## src/rtl/read_buffer_pkg.sv

```systemverilog
// Shared definitions for the read-side prefetch buffer: default widths,
// the start threshold and the read FSM state encoding.
package read_buffer_pkg;

  localparam int WORD_W_DEF       = 16;
  localparam int BYTE_W_DEF       = 8;
  localparam int ADDR_W_DEF       = 13;
  localparam int DEPTH_DEF        = 4;
  localparam int START_THRESH_DEF = 3;

  typedef enum logic [1:0] {
    WAIT_START = 2'd0,
    IDLE       = 2'd1,
    WAIT_DATA  = 2'd2
  } rd_state_e;

endpackage

```

## src/rtl/sync_word_fifo.sv

```systemverilog
// Single-clock word FIFO with show-ahead head output and occupancy count.
// A push and a pop in the same cycle are both honoured; a push into a full
// FIFO is accepted only when a pop frees the slot in that same cycle.
module sync_word_fifo #(
  parameter int WIDTH = 16,
  parameter int DEPTH = 4,
  localparam int PTR_W = $clog2(DEPTH),
  localparam int CNT_W = $clog2(DEPTH + 1)
) (
  input  logic             clk,
  input  logic             rst_n,
  input  logic             push,
  input  logic [WIDTH-1:0] push_data,
  input  logic             pop,
  output logic [WIDTH-1:0] head,
  output logic [CNT_W-1:0] count
);

  logic [WIDTH-1:0] mem_q [DEPTH];
  logic [PTR_W-1:0] wr_ptr_q, wr_ptr_d;
  logic [PTR_W-1:0] rd_ptr_q, rd_ptr_d;
  logic [CNT_W-1:0] count_q, count_d;
  logic             push_ok_s;
  logic             pop_ok_s;

  // Qualify push/pop against occupancy and compute next pointers and count.
  always_comb begin
    pop_ok_s  = pop && (count_q != CNT_W'(0));
    push_ok_s = push && ((count_q != CNT_W'(DEPTH)) || pop_ok_s);
    wr_ptr_d  = wr_ptr_q;
    rd_ptr_d  = rd_ptr_q;
    count_d   = count_q;
    if (push_ok_s) begin
      wr_ptr_d = wr_ptr_q + PTR_W'(1);
    end else begin
      wr_ptr_d = wr_ptr_q;
    end
    if (pop_ok_s) begin
      rd_ptr_d = rd_ptr_q + PTR_W'(1);
    end else begin
      rd_ptr_d = rd_ptr_q;
    end
    case ({push_ok_s, pop_ok_s})
      2'b10:   count_d = count_q + CNT_W'(1);
      2'b01:   count_d = count_q - CNT_W'(1);
      default: count_d = count_q;
    endcase
  end

  // Pointer and count registers with synchronous active-low reset.
  always_ff @(posedge clk) begin
    if (!rst_n) begin
      wr_ptr_q <= PTR_W'(0);
      rd_ptr_q <= PTR_W'(0);
      count_q  <= CNT_W'(0);
    end else begin
      wr_ptr_q <= wr_ptr_d;
      rd_ptr_q <= rd_ptr_d;
      count_q  <= count_d;
    end
  end

  // Word storage; contents are only observed while count is nonzero.
  always_ff @(posedge clk) begin
    if (push_ok_s) begin
      mem_q[wr_ptr_q] <= push_data;
    end
  end

  assign head  = mem_q[rd_ptr_q];
  assign count = count_q;

endmodule

```

## src/rtl/read_prefetch_buffer.sv

```systemverilog
// Prefetch buffer between the memory read port and the byte serialiser.
// Issues one outstanding single-word read at a time once enough rows exist,
// buffers up to DEPTH words and hands them out LSB-first one byte per strobe.
module read_prefetch_buffer
  import read_buffer_pkg::*;
#(
  parameter int WORD_W       = WORD_W_DEF,
  parameter int BYTE_W       = BYTE_W_DEF,
  parameter int DEPTH        = DEPTH_DEF,
  parameter int ADDR_W       = ADDR_W_DEF,
  parameter int START_THRESH = START_THRESH_DEF
) (
  input  logic              CLK_48MHZ,
  input  logic              RESET,
  input  logic              NEXT_BYTE,
  output logic [BYTE_W-1:0] BYTE_OUT,
  output logic              BYTE_VALID,
  output logic              READ_CMD,
  output logic [ADDR_W-1:0] READ_ADDR,
  input  logic [WORD_W-1:0] DATA_READ,
  input  logic              DATA_VALID,
  input  logic [ADDR_W-1:0] ROW_WRITE,
  output logic              UNDERRUN
);

  localparam int LANES  = WORD_W / BYTE_W;
  localparam int LANE_W = $clog2(LANES);
  localparam int CNT_W  = $clog2(DEPTH + 1);

  rd_state_e         state_q, state_d;
  logic [ADDR_W-1:0] rd_addr_q, rd_addr_d;
  logic [ADDR_W-1:0] read_addr_q, read_addr_d;
  logic              read_cmd_q, read_cmd_d;
  logic [LANE_W-1:0] lane_q, lane_d;
  logic              underrun_q, underrun_d;

  logic [ADDR_W-1:0]            avail_s;
  logic                         push_s;
  logic                         pop_s;
  logic [WORD_W-1:0]            head_s;
  logic [CNT_W-1:0]             count_s;
  logic [LANES-1:0][BYTE_W-1:0] head_lanes_s;
  logic                         byte_valid_s;
  logic [BYTE_W-1:0]            byte_out_s;

  sync_word_fifo #(
    .WIDTH (WORD_W),
    .DEPTH (DEPTH)
  ) u_fifo (
    .clk       (CLK_48MHZ),
    .rst_n     (RESET),
    .push      (push_s),
    .push_data (DATA_READ),
    .pop       (pop_s),
    .head      (head_s),
    .count     (count_s)
  );

  // Rows written but not yet fetched; modular so the writer may wrap first.
  assign avail_s      = ROW_WRITE - rd_addr_q;
  assign head_lanes_s = head_s;
  assign byte_valid_s = (count_s != CNT_W'(0));

  // Read FSM: gate on start threshold, issue one read, wait for its data.
  always_comb begin
    state_d     = state_q;
    rd_addr_d   = rd_addr_q;
    read_addr_d = read_addr_q;
    read_cmd_d  = 1'b0;
    push_s      = 1'b0;
    case (state_q)
      WAIT_START: begin
        if (ROW_WRITE >= ADDR_W'(START_THRESH)) begin
          state_d = IDLE;
        end else begin
          state_d = WAIT_START;
        end
      end
      IDLE: begin
        // Slot is judged on the registered count: only one read can be in flight.
        if ((avail_s != ADDR_W'(0)) && (count_s < CNT_W'(DEPTH))) begin
          state_d     = WAIT_DATA;
          read_cmd_d  = 1'b1;
          read_addr_d = rd_addr_q;
        end else begin
          state_d = IDLE;
        end
      end
      WAIT_DATA: begin
        if (DATA_VALID) begin
          state_d   = IDLE;
          push_s    = 1'b1;
          rd_addr_d = rd_addr_q + ADDR_W'(1);
        end else begin
          state_d = WAIT_DATA;
        end
      end
      default: begin
        state_d = WAIT_START;
      end
    endcase
  end

  // Byte strobe handling: advance lane, pop on last lane, flag empty reads.
  always_comb begin
    lane_d     = lane_q;
    underrun_d = underrun_q;
    pop_s      = 1'b0;
    if (NEXT_BYTE) begin
      if (byte_valid_s) begin
        if (lane_q == LANE_W'(LANES - 1)) begin
          pop_s  = 1'b1;
          lane_d = LANE_W'(0);
        end else begin
          lane_d = lane_q + LANE_W'(1);
        end
      end else begin
        underrun_d = 1'b1;
      end
    end else begin
      lane_d = lane_q;
    end
  end

  // Current byte from the FIFO head; forced to zero while nothing is buffered.
  always_comb begin
    if (byte_valid_s) begin
      byte_out_s = head_lanes_s[lane_q];
    end else begin
      byte_out_s = BYTE_W'(0);
    end
  end

  // State, address, lane and flag registers with synchronous active-low reset.
  always_ff @(posedge CLK_48MHZ) begin
    if (!RESET) begin
      state_q     <= WAIT_START;
      rd_addr_q   <= ADDR_W'(0);
      read_addr_q <= ADDR_W'(0);
      read_cmd_q  <= 1'b0;
      lane_q      <= LANE_W'(0);
      underrun_q  <= 1'b0;
    end else begin
      state_q     <= state_d;
      rd_addr_q   <= rd_addr_d;
      read_addr_q <= read_addr_d;
      read_cmd_q  <= read_cmd_d;
      lane_q      <= lane_d;
      underrun_q  <= underrun_d;
    end
  end

  assign BYTE_OUT   = byte_out_s;
  assign BYTE_VALID = byte_valid_s;
  assign READ_CMD   = read_cmd_q;
  assign READ_ADDR  = read_addr_q;
  assign UNDERRUN   = underrun_q;

endmodule
```

## config.mk

```make
export PLATFORM = asap7
export DESIGN_NAME = read_prefetch_buffer
export DESIGN_NICKNAME = d
export VERILOG_FILES = /design/src/rtl/read_buffer_pkg.sv /design/src/rtl/sync_word_fifo.sv /design/src/rtl/read_prefetch_buffer.sv
export SDC_FILE = /design/constraint.sdc
export NUM_CORES = 1
export LEC_CHECK = 0
export BUFFER_PORTS_ARGS = -buffer_cell BUFx2_ASAP7_75t_R
export CAP_MARGIN = 20
export CORE_MARGIN = 1.5
export CORE_UTILIZATION = 40
export CORNER = WC
export CTS_CLUSTER_SIZE = 8
export DETAILED_ROUTE_END_ITERATION = 10
export SYNTH_ARGS = -nofsm -noshare
export SYNTH_HDL_FRONTEND = slang
export SYNTH_SLANG_ARGS = --single-unit
```

## constraint.sdc

```tcl
# times in ps, capacitances in fF
create_clock -name CLK_48MHZ -period 1330 [get_ports CLK_48MHZ]
set_clock_uncertainty 5 [all_clocks]
set_input_delay 66.5 -clock CLK_48MHZ [delete_from_list [all_inputs] [get_ports CLK_48MHZ]]
set_output_delay 66.5 -clock CLK_48MHZ [all_outputs]
set_load 1 [all_outputs]
```

==> flow_summary.toml, run 1 <==
[routing]
dr.pass1.iters = 4
dr_total_vias = 5801
wl_m2_um = 668
top_layer = "M5"
detail_route.wl_per_cell_um = 2.06
drtIter0Drc = 145
m3_wirelength_um = 848
remaining_drc_errors = 0
ant_nets = 0
via_per_inst = 7.24
m4_length_um = 84
wl_um = 1650

[final_layout]
final_common_cell = "NAND2x1"
mostFrequentLayoutCells = "107 x NAND2x1, 103 x DFFHQNx1, 76 x BUFx2"
fillers = 1031
antenna-diode-count = 0
syn_to_final_growth_pct = 8.87
stdcell_count = 801
layout-drive-gt1-share_pct = 41.9
nets = 723

[die]
start_util_pct = 40.6
ioPinCount = 57
dieHeight_um = 17.5
num_rows = 53
die_w_um = 17.5
coreArea_um2 = 207
dieArea_um2 = 306

[pwr]
comb_power_share_pct = 28.0
p_leak_nw = 1090
peakVddDrop_uv = 667
power_density_mw_per_mm2 = 2360
seqPwrFrac_pct = 48.1
net-switching-power_uw = 59.7
internal_power_uw = 156
power_uw = 217
switching_share_pct = 27.6
clkPwrFrac_pct = 23.9

[place]
dpl_worst_slack_ps = 672
gp_congestion = 0.543
port-buffer-count = 56
dp_hpwl_um = 1200
dp_cells = 768

[yosys]
synth_area_per_cell_um2 = 0.130
ys_types = 41
syn_inst = 648
ys.flop_type = "DFFHQNx1"
ys_ff_latch = 104
async_flop_share_pct = 0
yosysWarnings = 1
ys_seq_area_share_pct = 36.0
synthesis.area_um2 = 84.2
syn_nets = 681

[worst_setup_path]
critPathSlowestCell = "DFFHQNx3"
cp_cell_sequence = "BUFx2 > NAND2x1 > OA211x2 > OR3x1 > AND3x1 > BUFx2"
cp_common_cell = "BUFx2"
path_max_fanout = 35
end_kind = "primary output"
critPathKind = "flop to primary output"
max_stage_delay_ps = 168
required_ps = 1259
cp.arrival_ps = 635
cp-start-kind = "flop"

[timing]
setup_violations = 0
hold_viol_final = 0
post-route-period-util_pct = 53.1
setup_tns_ps = 0
max_freq_mhz = 1420
finalCriticalPeriod_ps = 706
finalWorstSetupSlack_ps = 624
slew_headroom_pct = 27.3
tightest_slew_ps = 233
worst_hold_slack_ps = 18.4
rsz0062_at_grt = "false"
slew_viol_final = 0

[status]
outcome = "finished, final reports clean"

[global_route]
overflow = 0
grt_usage_pct = 6.58
grt_pass1_vias = 5478
grt_max_degree = 36
grt_pass1_wl_um = 2660

[clock_network]
cts_root_buf = "BUFx4"
cts.clk_slew.worst_paths_ps = 51
hold_buffers = 14
postCtsSetupBuffers = 0
cts_made_buffers = 9
clock-sinks = 104
cts_tree = "built"
ctsResizeCount = 0
cts_buffer_depth = 2
htreeDepth = 3
insertion_delay_ps = 99

[job]
max-cap-violations = 0

[worst_hold_path]
hp-class = "input port to flop"
[sequential cells by signal (all words and copies together) (netlist names), named ones only]
signal           flops
u_fifo.mem_q        64
lane_q               1
READ_CMD             1
state_q              2
u_fifo.wr_ptr_q      2
u_fifo.rd_ptr_q      2
READ_ADDR           13
rd_addr_q           13
u_fifo.count         3
UNDERRUN             1
[per-stage QoR]
stage	instance area [um^2]	util, %
2_1_floorplan	84.2	-
3_3_place_gp	87.8	42.4
3_5_place_dp	87.8	42.4
4_1_cts	91.4	44.1
5_1_grt	91.6	44.2
6_report	91.6	44.2
[worst paths after layout]
check,from,to,slack (ps),cells past startpoint
worst min register to register,READ_ADDR[1],READ_ADDR[1],84,1
worst max register to register,rd_addr_q[10],READ_ADDR[1],666,8
worst max-delay path,flop,BYTE_OUT[1],624,6
worst min-delay path,DATA_VALID,state_q[1],18,4
[layout make-up]
class	instances	area (um^2)	area share, %
multi-input cells	439	47.4	51.7
flip-flops and latches	104	30.4	33.1
repair buffers	76	5.54	6.05
well taps	106	3.09	3.37
inverters	60	2.64	2.88
clock buffers	12	2.00	2.18
clock inverters	4	0.642	0.700
[layer usage]
layer / vias up / GRT usage, %
M1: 2312 / -
M2: 3199 / 14.6
M3: 244 / 14.0
M4: 46 / 1.53
M5: 0 / 1.70
M6: 0 / 0
M7: - / 0
[power groups by stage]
stage	Sequential, mW	Combinational [mW]	Clock [mW]
finish	0.104	0.0606	0.0518
global route	0.105	0.0641	0.0543
CTS	0.104	0.0609	0.0524
detailed placement	0.107	0.0601	0
global placement	0.107	0.0595	0
floorplan	0.106	0.0531	0
[worst max-delay path: cells and delay by family (launching register included)]
kind	cells	cell delay [ps]
compound gates	1	65
simple gates	3	108
flops	1	168
buf+inv	2	179
[Yosys cell counts (11+ instances only)]
cell type | count | area, um^2
NAND2x1 | 107 | 9.36
DFFHQNx1 | 104 | 30.3
OA21x2 | 70 | 7.14
INVx1 | 59 | 2.58
OA211x2 | 46 | 5.37
AND3x1 | 38 | 3.32
BUFx2 | 35 | 2.55
OR3x1 | 26 | 2.27
AND2x2 | 24 | 2.10
XOR2x2 | 18 | 2.89
OR2x2 | 15 | 1.31
AOI221x1 | 14 | 2.86
XNOR2x2 | 11 | 1.76
[cell families (layout without fill, tap and decap cells)]
kind of cell	count (synthesis)	in the layout	share of synthesized area, %
AO/OA/AOI/OAI	170	170	24.5
adder cells (fa/ha/maj)	1	1	0.156
AND/OR/NAND/NOR	239	239	26.1
flip-flops	104	104	36.0
XOR/XNOR	29	29	5.53
buffers and inverters	105	152	7.69
Power figures use the tool's default switching activity.
==> run 2: changes to the inputs <==
==> constraint.sdc (replaced) <==
# times in ps, capacitances in fF
create_clock -name CLK_48MHZ -period 650 [get_ports CLK_48MHZ]
set_clock_uncertainty 5 [all_clocks]
set_input_delay 32.5 -clock CLK_48MHZ [delete_from_list [all_inputs] [get_ports CLK_48MHZ]]
set_output_delay 32.5 -clock CLK_48MHZ [all_outputs]
set_load 1 [all_outputs]
==> flow_summary.toml, run 2 (synthesis gave the netlist of run 1 again) <==
[status]
outcome = "finished, final reports clean"

[pwr]
clkPwrFrac_pct = 19.0
peakVddDrop_uv = 1590
net-switching-power_uw = 120
comb_power_share_pct = 30.7
p_leak_nw = 1130
seqPwrFrac_pct = 50.2
internal_power_uw = 299
switching_share_pct = 28.6
power_density_mw_per_mm2 = 4470

[final_layout]
layout-drive-gt1-share_pct = 45.3
multi_input_area_um2 = 47.4
antenna-diode-count = 0
regArea_um2 = 30.4
stdcell_count = 843
fillers = 1066
regMostFlops = "u_fifo.mem_q"
nets = 765
largest_reg_flops = 64
syn_to_final_growth_pct = 11.7
final_common_cell = "BUFx2"
mostFrequentLayoutCells = "116 x BUFx2, 107 x NAND2x1, 102 x DFFHQNx1"

[worst_setup_path]
required_ps = 715
path_max_fanout = 13
ff2ff_path_depth = 8
end_kind = "flop"
cp-start-kind = "flop"
reg2reg_slack_ps = 19
regToRegStartpoint = "rd_addr_q[9]"
worstReg2RegEnd = "READ_ADDR[0]"
cp.arrival_ps = 696
critPathKind = "flop to flop"

[timing]
rsz0062_at_grt = "false"
max_freq_mhz = 1590
setup_tns_ps = 0
hold_viol_final = 0
worst_hold_slack_ps = 14.8
setup_violations = 0
finalCriticalPeriod_ps = 631
slew_viol_final = 0
tightest_slew_ps = 236
post-route-period-util_pct = 97.0
slew_headroom_pct = 26.4

[die]
dieArea_um2 = 306
start_util_pct = 40.6
die_w_um = 17.5
coreArea_um2 = 207
num_rows = 53
ioPinCount = 57
dieHeight_um = 17.5

[clock_network]
cts_root_buf = "BUFx4"
clock-sinks = 104
cts.clk_slew.worst_paths_ps = 44
cts_tree = "built"
cts_buffer_depth = 2
htreeDepth = 3
insertion_delay_ps = 100
cts_made_buffers = 9

[global_route]
grt_usage_pct = 6.67
overflow = 0
grt_pass1_wl_um = 2680
grt_pass1_vias = 5606
grt_max_degree = 65

[place]
gp_congestion = 0.543
port-buffer-count = 56
dp_hpwl_um = 1190
dp_cells = 789

[worst_hold_path]
hp-class = "input port to flop"
holdPathStages = 5
hold_path_end = "state_q[1]"
worstHoldStart = "DATA_VALID"

[routing]
wl_um = 1670
wl_m2_um = 673
m3_wirelength_um = 855
m4_length_um = 95
dr.pass1.iters = 3
detail_route.wl_per_cell_um = 1.98
remaining_drc_errors = 0
via_per_inst = 7.04
drtIter0Drc = 134
dr_total_vias = 5935
ant_nets = 0

[job]
max-cap-violations = 0
[run 2: changes by cell type in the layout (fill, tap and decap cells not counted), sizes merged]
cell  change
BUF      +42
[run 2: repair_timing]
item,CTS,global route
hold endpoints to repair,78,0
setup endpoints to repair,0,11
gates resized for setup,0,1
hold buffers,37,0
setup buffers,0,1
[run 2: power groups by stage]
| stage | combinational, mW | clock (mW) | sequential [mW] |
|---|---|---|---|
| 3_5_place_dp | 0.125 | 0 | 0.218 |
| 5_1_grt | 0.136 | 0.0857 | 0.213 |
| 4_1_cts | 0.128 | 0.0816 | 0.211 |
| 2_1_floorplan | 0.108 | 0 | 0.216 |
| 6_report | 0.129 | 0.0799 | 0.211 |
| 3_3_place_gp | 0.124 | 0 | 0.218 |
[run 2: critical path, stage by stage (launching register included)]
cell	delay (ps)
DFFHQNx2	129
XOR2x2	80
OA211x2	48
OA211x2	38
AND5x1	62
AND5x1	65
AND5x2	67
AOI21x1	66
AOI221x1	39
[run 2: how the worst max path moves through the flow]
stage / startpoint / endpoint / cells after the start
3_5_place_dp: rd_addr_q[9] / READ_ADDR[12] / 8
6_report: rd_addr_q[9] / READ_ADDR[0] / 8
4_1_cts: rd_addr_q[9] / READ_ADDR[12] / 8
2_1_floorplan: rd_addr_q[9] / READ_ADDR[10] / 10
5_1_grt: rd_addr_q[9] / READ_ADDR[12] / 8
3_3_place_gp: rd_addr_q[9] / READ_ADDR[7] / 8
[run 2: area by class of cell]
class	count	share of cell area (%)
inverters	60	2.81
well taps	106	3.29
repair buffers	118	9.30
flip-flops and latches	104	32.3
multi-input cells	439	50.4
clock buffers	12	1.35
clock inverters	4	0.574
[run 2: per-layer routing]
layer | vias up | GRT usage, % | share of wire (%)
M2 | 3266 | 14.7 | 40
M5 | 0 | 1.56 | 2.7
M3 | 223 | 14.1 | 51
M4 | 50 | 1.96 | 5.7
M1 | 2396 | - | -
M7 | - | 0 | 0
M6 | 0 | 0 | 0
[run 2: metrics by stage]
step                      utilization, %  setup WS (ps)  power (mW)  instance area [um^2]
after floorplan                        -           64.2       0.324                  84.2
after global placement              43.1           22.9       0.342                  89.4
after detailed placement            43.1           14.9       0.343                  89.4
after CTS                           45.3           6.93       0.421                  93.9
after global routing                45.4           6.81       0.435                  94.0
final                               45.4           19.3       0.420                  94.0
